==> config.mk <==
export PLATFORM = ihp-sg13g2
export DESIGN_NAME = ppe_rr_sched
export DESIGN_NICKNAME = d
export VERILOG_FILES = /design/src/rtl/ppe_rr_sched.sv
export SDC_FILE = /design/constraint.sdc
export NUM_CORES = 1
export LEC_CHECK = 0
export ABC_AREA = 0
export BUFFER_PORTS_ARGS = -buffer_cell sg13g2_buf_1
export CAP_MARGIN = 20
export CORE_MARGIN = 35
export CORE_UTILIZATION = 30
export CTS_BUF_LIST = sg13g2_buf_4
export DETAILED_ROUTE_END_ITERATION = 10
export PLACE_DENSITY = 0.5
export SLEW_MARGIN = 20
export SYNTH_ARGS = -nofsm -noshare
export SYNTH_HDL_FRONTEND = slang
export SYNTH_HIERARCHICAL = 1
export SYNTH_SLANG_ARGS = --single-unit
==> constraint.sdc <==
create_clock -name clk -period 3.3 [get_ports clk]
set_input_delay 0.33 -clock clk [delete_from_list [all_inputs] [get_ports clk]]
set_output_delay 0.33 -clock clk [all_outputs]
set_load 0.1 [all_outputs]
==> src/rtl/ppe_rr_sched.sv <==
// Round-robin grant scheduler around a programmable priority encoder.
// Registers a one-hot grant and advances the pointer past each served requester.
module ppe #(
  parameter int W  = 16,
  parameter int LW = 4
) (
  input  logic [W-1:0]  req,
  input  logic [LW-1:0] p_enc,
  output logic [W-1:0]  gnt
);
  localparam logic [W-1:0] ONE = W'(1);
  logic [W-1:0] hi;
  always_comb begin
    hi = req & ({W{1'b1}} << p_enc);
    if (|hi) gnt = hi & (~hi + ONE);
    else     gnt = req & (~req + ONE);
  end
endmodule

module ppe_rr_sched #(
  parameter int SCH_WIDTH   = 16,
  parameter int SCH_LOG_W   = 4,
  parameter int SCH_TIMEOUT = 64
) (
  input  logic                 clk,
  input  logic                 rst_n,
  input  logic [SCH_WIDTH-1:0] Req,
  input  logic                 gnt_ack,
  input  logic                 ptr_load,
  input  logic [SCH_LOG_W-1:0] ptr_val,
  output logic [SCH_WIDTH-1:0] Gnt,
  output logic [SCH_LOG_W-1:0] Gnt_idx,
  output logic                 valid,
  output logic [SCH_LOG_W-1:0] ptr,
  output logic                 timeout_err
);
  localparam int TW = $clog2(SCH_TIMEOUT) + 1;
  localparam logic [TW-1:0] WD_LAST = TW'(SCH_TIMEOUT - 1);
  localparam logic [SCH_LOG_W-1:0] IONE = SCH_LOG_W'(1);

  typedef enum logic {IDLE, GRANT} state_t;
  state_t state, state_nx;

  logic [SCH_WIDTH-1:0] gnt_nx, arb_req, win;
  logic [SCH_LOG_W-1:0] idx_nx, ptr_nx, arb_ptr, win_idx;
  logic [TW-1:0]        wd, wd_nx;
  logic                 to_nx, arb_en;
  logic                 served, revoked, timed;

  ppe #(.W(SCH_WIDTH), .LW(SCH_LOG_W)) u_ppe (
    .req   (arb_req),
    .p_enc (arb_ptr),
    .gnt   (win)
  );

  always_comb begin
    win_idx = '0;
    for (int i = 0; i < SCH_WIDTH; i++)
      if (win[i]) win_idx = win_idx | SCH_LOG_W'(i);
  end

  assign served  = gnt_ack;
  assign revoked = !gnt_ack && !Req[Gnt_idx];
  assign timed   = !gnt_ack && Req[Gnt_idx] && (wd == WD_LAST);

  always_comb begin
    state_nx = state;
    gnt_nx   = Gnt;
    idx_nx   = Gnt_idx;
    ptr_nx   = ptr;
    wd_nx    = wd;
    to_nx    = 1'b0;
    arb_ptr  = ptr;
    arb_req  = Req;
    arb_en   = 1'b0;
    unique case (state)
      IDLE: arb_en = |Req;
      GRANT: begin
        if (served || revoked || timed) begin
          // departing requester is masked so it cannot win again at once
          to_nx   = timed;
          ptr_nx  = Gnt_idx + IONE;
          arb_ptr = Gnt_idx + IONE;
          arb_req = Req & ~Gnt;
          arb_en  = 1'b1;
        end else if (wd != {TW{1'b1}}) begin
          wd_nx = wd + TW'(1);
        end
      end
      default: state_nx = IDLE;
    endcase
    if (ptr_load) begin
      ptr_nx  = ptr_val;
      arb_ptr = ptr_val;
    end
    if (arb_en) begin
      if (|win) begin
        gnt_nx   = win;
        idx_nx   = win_idx;
        wd_nx    = '0;
        state_nx = GRANT;
      end else begin
        gnt_nx   = '0;
        idx_nx   = '0;
        state_nx = IDLE;
      end
    end
  end

  always_ff @(posedge clk or negedge rst_n) begin
    if (!rst_n) begin
      state       <= IDLE;
      Gnt         <= '0;
      Gnt_idx     <= '0;
      ptr         <= '0;
      wd          <= '0;
      timeout_err <= 1'b0;
    end else begin
      state       <= state_nx;
      Gnt         <= gnt_nx;
      Gnt_idx     <= idx_nx;
      ptr         <= ptr_nx;
      wd          <= wd_nx;
      timeout_err <= to_nx;
    end
  end

  assign valid = (state == GRANT);
endmodule

==> flow_metrics.tcl, run 1 <==
set metrics [dict create \
    antenna_cells 0 \
    clockBufferDepth 2 \
    max-slew-margin-rel_pct 73.3 \
    hp-start "wd[6]" \
    synth_seq_cells 33 \
    gr-total-overflow 0 \
    cp.required_ns 3.38 \
    synth_cell_types 33 \
    dieArea_sq_um 37300 \
    initial_utilization_pct 31.6 \
    r2r_slack_ns 0.29 \
    drt_wl_total_mm 12.7 \
    ys.flop_type "dfrbpq_1" \
    ctsHoldBuffers 0 \
    drc 0 \
    status "finished clean" \
    layout.cells.non_filler 429 \
    synth_area_per_cell_sq_um 14.2 \
    taps 0 \
    p_sw_mw 1.02 \
    gp_congestion 0.514 \
    tightest_slew_ns 0.669 \
    clk_latency_ns 0.23 \
    end_kind "register" \
    core-area_sq_um 14400 \
    vdd_drop_max_mv 4.20 \
    fin_crit_sh_pct 91.2 \
    dpl_cell_area_sq_um 5060 \
    yosys_warnings 4 \
    worstSetupPathType "register to register" \
    clkSinkCount 33 \
    final_cell_area_sq_um 5380 \
    skew_ns 0.00760 \
    core.rowCount 31 \
    place_hpwl_mm 10.6 \
    grt_max_degree 9 \
    tns_ns 0 \
    drive_gt1_share_pct 7.23 \
    max_cap_viol_count 0 \
    synth_cells 320 \
    metal3_length_mm 5.23 \
    grt_pass1_vias 2726 \
    synth_area_sq_um 4550 \
    drt-metal2-wl_mm 6.73 \
    postRouteAntennaNets 0 \
    crit_fanout 8 \
    start_kind "register" \
    p_int_mw 1.23 \
    p_leak_nw 577 \
    rr_worst_depth 20 \
    cts_made_buffers 9 \
    ys_seq_area_share_pct 35.6 \
    cts_root_buffer "buf_4" \
    synth-simple-area-share_pct 28.0 \
    ys_top_cells_by_count "a21oi_1, dfrbpq_1, mux2_1" \
    grt_usage_pct 4.56 \
    p_seq_share_pct 33.6 \
    rsz0062_at_grt "no" \
    holdPathEnd "wd[6]" \
    io_buffers 49 \
    tritoncts "built" \
    syn_to_final_growth_pct 18.4 \
    yosys.area.top_type_share_pct 35.6 \
    fillerInstances 967 \
    arrival_ns 3.09 \
    power_frac_comb_pct 56.7 \
    placedCellCount 402 \
    finalSetupViolCount 0 \
    die_w_um 193 \
    synth_largest_area_cell "dfrbpq_1" \
    clock_power_share_pct 9.6 \
    viasPerCell 6.45 \
    die_h_um 193 \
    fin_crit_ns 3.01 \
    cts_max_level 3 \
    hold_viol 0 \
    yosys-top-cells-area "dfrbpq_1, mux2_1, a21oi_1" \
    cellPowerDensity_nw_per_um2 420 \
    synth_compound_area_share_pct 14.2 \
    r2r_start "wd[0]" \
    dr_total_vias 2769 \
    antenna_found_initial 0 \
    wl_metal4_um 740 \
    grt_pass1_wl_mm 18.8 \
    drv_fanout 0 \
    synth_nets 344 \
    muxShareOfSynthArea_pct 13.2 \
    hold_depth 1 \
    post-synth-top-count-cell "a21oi_1" \
    synth_comb_area_leader "simple AND/OR/NAND/NOR gates" \
    drt-initial-drc-count 128 \
    maxSlewViolCount 0 \
    wl_per_cell_um 29.6 \
    num_io_pins 50 \
    dr.pass1.iters 4 \
    min_path_type "register to register" \
    fmax_mhz 332 \
    layout.nets 448 \
    synth_xor_area_share_pct 0.958 \
    r2r-end "valid" \
    switching_share_pct 45.4 \
    clkTransAtPathRegs_ns 0.04 \
]
==> kinds of logic after synthesis <==
logic type / Yosys count
AO/OA/AOI/OAI: 68
AND/OR/NAND/NOR: 138
multiplexers: 33
buffers and inverters: 45
flip-flops: 33
XOR/XNOR: 3
==> stage by stage <==
| step | setup slack [ns] | util [%] | hold slack (ns) | power, mW |
|---|---|---|---|---|
| finish | 0.290 | 37.4 | 0.287 | 2.26 |
| global route | 0.0203 | 37.4 | 0.301 | 2.40 |
| floorplan | 0.0650 | - | 0.266 | 1.73 |
| CTS | 0.102 | 36.3 | 0.289 | 2.21 |
| global placement | 0.194 | 35.2 | 0.280 | 2.00 |
| detailed placement | 0.138 | 35.2 | 0.276 | 1.99 |
==> per-layer routing <==
layer	GRT usage [%]	vias to the layer above	part of all wire [%]
Metal5	0	-	0
Metal4	0.0354	0	5.8
Metal3	6.51	94	41
Metal2	12.3	1298	53
Metal1	-	1377	-
==> flip-flops by register name, indices dropped and copies added (netlist names) <==
register,flops
ptr,4
Gnt,16
wd,7
Gnt_idx,4
timeout_err,1
valid,1
==> final cells by class <==
type | instances | area (sq um) | share of cell area (%)
Multi-Input combinational cell | 242 | 2600 | 48.4
Sequential cell | 33 | 1620 | 30.1
Timing Repair Buffer | 106 | 813 | 15.1
Inverter | 32 | 176 | 3.27
Clock buffer | 9 | 131 | 2.43
Clock inverter | 7 | 38.1 | 0.708
==> worst max-delay path: stages, from the launching register on <==
cell and delay [ns]:
dfrbpq_1 0.22, nand3_1 0.15, nor3_2 0.20, nor2_1 0.08
a221oi_1 0.15, buf_2 0.16, mux2_1 0.12, mux2_1 0.22
inv_1 0.15, o21ai_1 0.19, o21ai_1 0.12, buf_1 0.10
nor3_1 0.15, a21oi_1 0.10, nor4_1 0.29, nor4_2 0.10
nand4_1 0.06, buf_2 0.08, buf_1 0.06, nand2_1 0.07
o21ai_1 0.10
==> power groups by stage <==
| stage | Sequential (mW) | Combinational [mW] | Clock [mW] |
|---|---|---|---|
| 2_1_floorplan | 1.08 | 0.651 | 0 |
| 3_3_place_gp | 0.775 | 1.22 | 0 |
| 3_5_place_dp | 0.772 | 1.22 | 0 |
| 4_1_cts | 0.766 | 1.22 | 0.222 |
| 5_1_grt | 0.771 | 1.39 | 0.238 |
| 6_report | 0.760 | 1.28 | 0.217 |
==> how the worst max path moves through the flow <==
stage	start	end	slack (ns)	cells after the start
finish	wd[0]	valid	0.29	20
global route	Gnt_idx[1]	valid	0.02	21
CTS	Gnt_idx[2]	wd[2]	0.10	20
detailed placement	Gnt_idx[2]	wd[2]	0.14	20
global placement	Gnt_idx[2]	wd[1]	0.19	20
floorplan	Gnt_idx[0]	wd[4]	0.06	20
==> layout by cell type (no fill, tap or decap) <==
cell / count
buf_1: 98
nor4_1: 11
nor4_2: 4
nand3_1: 8
nand2_1: 25
mux2_2: 2
inv_2: 1
or3_1: 1
mux2_1: 31
a21o_1: 3
and4_1: 1
xor2_1: 1
or2_1: 3
o21ai_1: 24
a221oi_1: 2
nor3_2: 2
buf_4: 9
buf_8: 2
or3_2: 1
dfrbpq_1: 31
nor2b_1: 4
or4_1: 2
a21oi_1: 35
nand4_1: 11
buf_2: 6
dfrbpq_2: 2
nand2_2: 1
xnor2_1: 2
nor2_1: 28
inv_1: 38
and2_1: 6
nand2b_1: 6
and3_1: 3
a21oi_2: 1
nor3_1: 19
nand3b_1: 2
a22oi_1: 3
==> timing repair <==
action	4_1_cts	5_1_grt
setup endpoints to repair	0	8
gates resized for setup	0	10
setup buffers	0	11
(Power assumes the default switching activity.)
==> run 2, diff against run 1 <==
==> constraint.sdc (replaced) <==
create_clock -name clk -period 3.4 [get_ports clk]
set_input_delay 0.34 -clock clk [delete_from_list [all_inputs] [get_ports clk]]
set_output_delay 0.34 -clock clk [all_outputs]
set_load 0.1 [all_outputs]
==> flow_metrics.tcl, run 2 (synthesis results as in run 1) <==
set metrics [dict create \
    ff_latch_area_sq_um 1620 \
    mostFrequentLayoutCells "buf_1, inv_1, a21oi_1, mux2_1, dfrbpq_1" \
    metal3_length_mm 5.24 \
    cp.required_ns 3.50 \
    min_path_type "register to register" \
    start_kind "register" \
    core-area_sq_um 14400 \
    drt-metal2-wl_mm 7.20 \
    tightest_slew_ns 0.436 \
    tns_ns 0 \
    reg_top3 "Gnt: 16 flops, wd: 7 flops" \
    hold_depth 1 \
    place_hpwl_mm 10.9 \
    grt_max_degree 9 \
    largest_reg_flops 16 \
    drive_gt1_share_pct 6.73 \
    taps 0 \
    layout.nets 450 \
    r2r_slack_ns 0.26 \
    dr.pass1.iters 4 \
    drc 0 \
    cellPowerDensity_nw_per_um2 407 \
    antenna_cells 0 \
    final_common_cell "buf_1" \
    initial_utilization_pct 31.6 \
    fin_crit_ns 3.14 \
    antenna_found_initial 0 \
    fin_util_pct 37.5 \
    wl_per_cell_um 30.1 \
    grt_pass1_vias 2729 \
    io_buffers 49 \
    num_io_pins 50 \
    r2r_start "Gnt_idx[2]" \
    wl_metal4_um 554 \
    dr_total_vias 2724 \
    vdd_drop_max_mv 8.12 \
    drt-initial-drc-count 131 \
    skew_ns 0.0131 \
    r2r-end "wd[4]" \
    fmax_mhz 318 \
    max-slew-margin-rel_pct 82.6 \
    drv_fanout 0 \
    core.rowCount 31 \
    clkTransAtPathRegs_ns 0.05 \
    tritoncts "built" \
    routed.top_layer "Metal4" \
    p_leak_nw 572 \
    max_cap_viol_count 0 \
    holdPathEnd "wd[6]" \
    fillerInstances 984 \
    multi_input_area_sq_um 2610 \
    drt_wl_total_mm 13.0 \
    cts_max_level 3 \
    crit_fanout 8 \
    clockBufferDepth 2 \
    grt_usage_pct 4.67 \
    hp-start "wd[6]" \
    rr_worst_depth 22 \
    dieArea_sq_um 37300 \
    status "finished clean" \
    cts_made_buffers 9 \
    fin_crit_sh_pct 92.4 \
    cts_root_buffer "buf_4" \
    viasPerCell 6.32 \
    finalSetupViolCount 0 \
    die_h_um 193 \
    worstSetupPathType "register to register" \
    clk_latency_ns 0.24 \
    arrival_ns 3.24 \
    regMostFlops "Gnt" \
    gp_congestion 0.510 \
    clkSinkCount 33 \
    end_kind "register" \
    ctsHoldBuffers 0 \
    syn_to_final_growth_pct 18.8 \
    postRouteAntennaNets 0 \
    rsz0062_at_grt "no" \
    hold_viol 0 \
    maxSlewViolCount 0 \
    gr-total-overflow 0 \
    grt_pass1_wl_mm 19.3 \
    die_w_um 193 \
]
## run 2: cell count changes in the layout (fill, tap and decap cells not counted), sizes merged
cell	delta
buf	+2
## run 2: final cells by class
| cell class | instances | area share (%) |
|---|---|---|
| clock buffer | 9 | 2.42 |
| multi-input combinational | 242 | 48.3 |
| clock inverter | 7 | 0.705 |
| inverter | 32 | 3.22 |
| sequential | 33 | 30.0 |
| timing repair buffer | 108 | 15.4 |
## run 2: per-layer routing
metal / vias up / GRT usage [%]
Metal3: 74 / 6.72
Metal1: 1378 / -
Metal5: - / 0
Metal4: 0 / 0.224
Metal2: 1272 / 12.4
## run 2: worst max-delay path by stage
stage / endpoint / startpoint / slack [ns] / depth (start not counted)
final: wd[4] / Gnt_idx[2] / 0.26 / 22
after detailed placement: wd[4] / Gnt_idx[2] / 0.01 / 22
after floorplan: wd[4] / Gnt_idx[0] / 0.16 / 20
after global routing: wd[4] / Gnt_idx[2] / 0.01 / 20
after global placement: wd[2] / Gnt_idx[2] / 0.1 / 22
after CTS: wd[4] / Gnt_idx[2] / 0.04 / 22
## run 2: timing repair
| item | in CTS | in global routing |
|---|---|---|
| gates cloned | 0 | 0 |
| setup endpoints to repair | 5 | 14 |
| pin swaps | 0 | 5 |
| setup buffers | 0 | 2 |
| gates resized for setup | 1 | 8 |
## run 2: worst max-delay path, cell delays in order, from the launching register on
cell and delay, ns:
dfrbpq_2 0.25, buf_1 0.14, mux2_1 0.19, nor2_1 0.08
nor3_1 0.08, a221oi_1 0.21, buf_2 0.13, buf_1 0.11
buf_1 0.14, nand2b_1 0.09, a22oi_1 0.10, buf_8 0.12
buf_8 0.08, nand2b_1 0.04, a21oi_1 0.08, or2_1 0.15
and2_1 0.12, a21o_1 0.14, and3_1 0.10, nor4_2 0.20
nand4_1 0.18, and2_2 0.16, nor3_1 0.11
## run 2: power breakdown
group | internal (mW) | total (mW) | switching (mW)
Sequential | 0.677 | 0.748 | 0.0715
Combinational | 0.411 | 1.23 | 0.823
Clock | 0.103 | 0.215 | 0.111
Total | 1.19 | 2.20 | 1.00
## run 2: per-stage QoR
stage / cells / total power, mW / area, sq um / setup slack (ns) / hold WS [ns]
final: 431 / 2.20 / 5400 / 0.257 / 0.288
after global routing: 431 / 2.33 / 5400 / 0.0113 / 0.304
after CTS: 429 / 2.19 / 5340 / 0.0398 / 0.291
after detailed placement: 413 / 1.97 / 5160 / 0.0116 / 0.276
after global placement: 413 / 1.97 / 5160 / 0.0979 / 0.279
after floorplan: 320 / 1.68 / 4550 / 0.165 / 0.266
==> run 3, diff against run 2 <==
--- a/config.mk
+++ b/config.mk
@@ -11,8 +11,8 @@
 export CORE_MARGIN = 35
 export CORE_UTILIZATION = 30
 export CTS_BUF_LIST = sg13g2_buf_4
+export CTS_CLUSTER_SIZE = 4
 export DETAILED_ROUTE_END_ITERATION = 10
-export PLACE_DENSITY = 0.5
 export SLEW_MARGIN = 20
 export SYNTH_ARGS = -nofsm -noshare
 export SYNTH_HDL_FRONTEND = slang
==> flow_metrics.tcl, run 3 (synthesis results as in run 1) <==
set metrics [dict create \
    drv_fanout 0 \
    drt-initial-drc-count 214 \
    core-area_sq_um 14400 \
    end_kind "register" \
    initial_utilization_pct 31.6 \
    dieArea_sq_um 37300 \
    reg_top3 "Gnt: 16 flops, wd: 7 flops" \
    syn_to_final_growth_pct 14.3 \
    place_hpwl_mm 10.4 \
    postRouteAntennaNets 0 \
    die_h_um 193 \
    antenna_found_initial 0 \
    min_path_type "register to register" \
    cp_slowest_stage_delay_ns 0.28 \
    dr_total_vias 2785 \
    die_w_um 193 \
    grt_pass1_vias 2614 \
    rsz0062_at_grt "no" \
    tritoncts "built" \
    regMostFlops "Gnt" \
    mostFrequentLayoutCells "buf_1, inv_1, a21oi_1, dfrbpq_1, mux2_1" \
    core.rowCount 31 \
    layout.cells.non_filler 414 \
    cellPowerDensity_nw_per_um2 409 \
    grt_usage_pct 4.36 \
    crit_top_cell "buf_1" \
    fin_crit_ns 3.20 \
    viasPerCell 6.73 \
    placedCellCount 396 \
    cts_max_level 3 \
    gr-total-overflow 0 \
    hold_viol 0 \
    taps 0 \
    num_io_pins 50 \
    io_buffers 49 \
    fin_util_pct 36.1 \
    worstSetupPathType "register to register" \
    final_common_cell "buf_1" \
    fmax_mhz 313 \
    dr.pass1.iters 4 \
    drc 0 \
    start_kind "register" \
    crit_fanout 8 \
    fin_crit_sh_pct 94.0 \
    whs_ns 0.294 \
    clk_latency_ns 0.23 \
    vdd_drop_max_mv 4.25 \
    max_cap_viol_count 0 \
    layout.nets 433 \
    largest_reg_flops 16 \
    clockBufferDepth 2 \
    grt_pass1_wl_mm 18.2 \
    drt_wl_total_mm 12.4 \
    p_leak_nw 590 \
    cts_made_buffers 9 \
    finalSetupViolCount 0 \
    cts_root_buffer "buf_4" \
    skew_ns 0.00530 \
    cp_slowest_cell "dfrbpq_1" \
    max-slew-margin-rel_pct 79.5 \
    clkTransAtPathRegs_ns 0.04 \
    tns_ns 0 \
    clkSinkCount 33 \
    power_mw 2.13 \
    antenna_cells 0 \
    drive_gt1_share_pct 4.35 \
    status "finished clean" \
    arrival_ns 3.30 \
    maxSlewViolCount 0 \
    gp_congestion 0.527 \
    wl_per_cell_um 29.9 \
    cp.required_ns 3.50 \
    path_cells "buf_1, mux2_1, nor2_1, nor3_1, a221oi_1, buf_2, buf_1, buf_1, a21oi_1, buf_1, nor3_2, nor2b_1, nand3_1, nor3_1, nand4_1, a21oi_1, nor4_1, nand4_1, and2_1, nor3_1" \
    grt_max_degree 9 \
    tightest_slew_ns 0.515 \
]
-- run 3: cell count changes in the layout (fill, tap and decap cells not counted), sizes merged --
cell	previous run	this run
buf	117	100
-- run 3: cell type report --
| class | instances | area [sq um] |
|---|---|---|
| clock buffer | 9 | 131 |
| timing repair buffer | 91 | 666 |
| sequential | 33 | 1620 |
| clock inverter | 7 | 38.1 |
| multi-input combinational | 242 | 2570 |
| inverter | 32 | 174 |
| fill | 968 | 9200 |
-- run 3: repair_timing --
| item | 4_1_cts | 5_1_grt |
|---|---|---|
| setup endpoints to repair | 0 | 8 |
| hold buffers | 0 | 0 |
| resized for setup | 0 | 1 |
| setup buffers | 0 | 2 |
-- run 3: final timing paths --
kind                                 start  slack [ns]     end  cells past startpoint
worst min-delay path                 wd[6]        0.29   wd[6]                      1
worst max-delay path            Gnt_idx[2]        0.20   wd[0]                     20
worst max register to register  Gnt_idx[2]        0.20   wd[0]                     20
worst min register to register       wd[6]        0.29   wd[6]                      1
min in group asynchronous            rst_n        0.42  ptr[2]                      1
max in group asynchronous            rst_n        2.46  Gnt[9]                      3
-- run 3: where the power goes --
part           total [mW]  internal (mW)  switching (mW)
sequential          0.743          0.675          0.0684
combinational        1.18          0.363           0.812
clock               0.207          0.103           0.104
-- run 3: per-layer routing --
metal | vias to the layer above | share of wire [%] | track usage, % | routed length, um
Metal1 | 1345 | - | - | -
Metal2 | 1296 | 51 | 11.2 | 6270
Metal3 | 140 | 43 | 6.68 | 5350
Metal4 | 4 | 6.2 | 0 | 771
Metal5 | - | 0.048 | 0 | 6
-- run 3: per-stage QoR --
step / instance area, sq um / setup WS (ns)
floorplan: 4550 / 0.165
global placement: 5000 / 0.142
detailed placement: 5000 / 0.0989
CTS: 5170 / 0.0881
global route: 5200 / 0.0133
finish: 5200 / 0.205
-- run 3: worst max-delay path: cells and delay by family, from the launching register on --
| family | cells | cell delay [ns] |
|---|---|---|
| buffers and inverters | 5 | 0.70 |
| and+or+nand+nor | 11 | 1.40 |
| DFF | 1 | 0.28 |
| AOI/OAI and AO/OA | 3 | 0.49 |
| muxes | 1 | 0.18 |
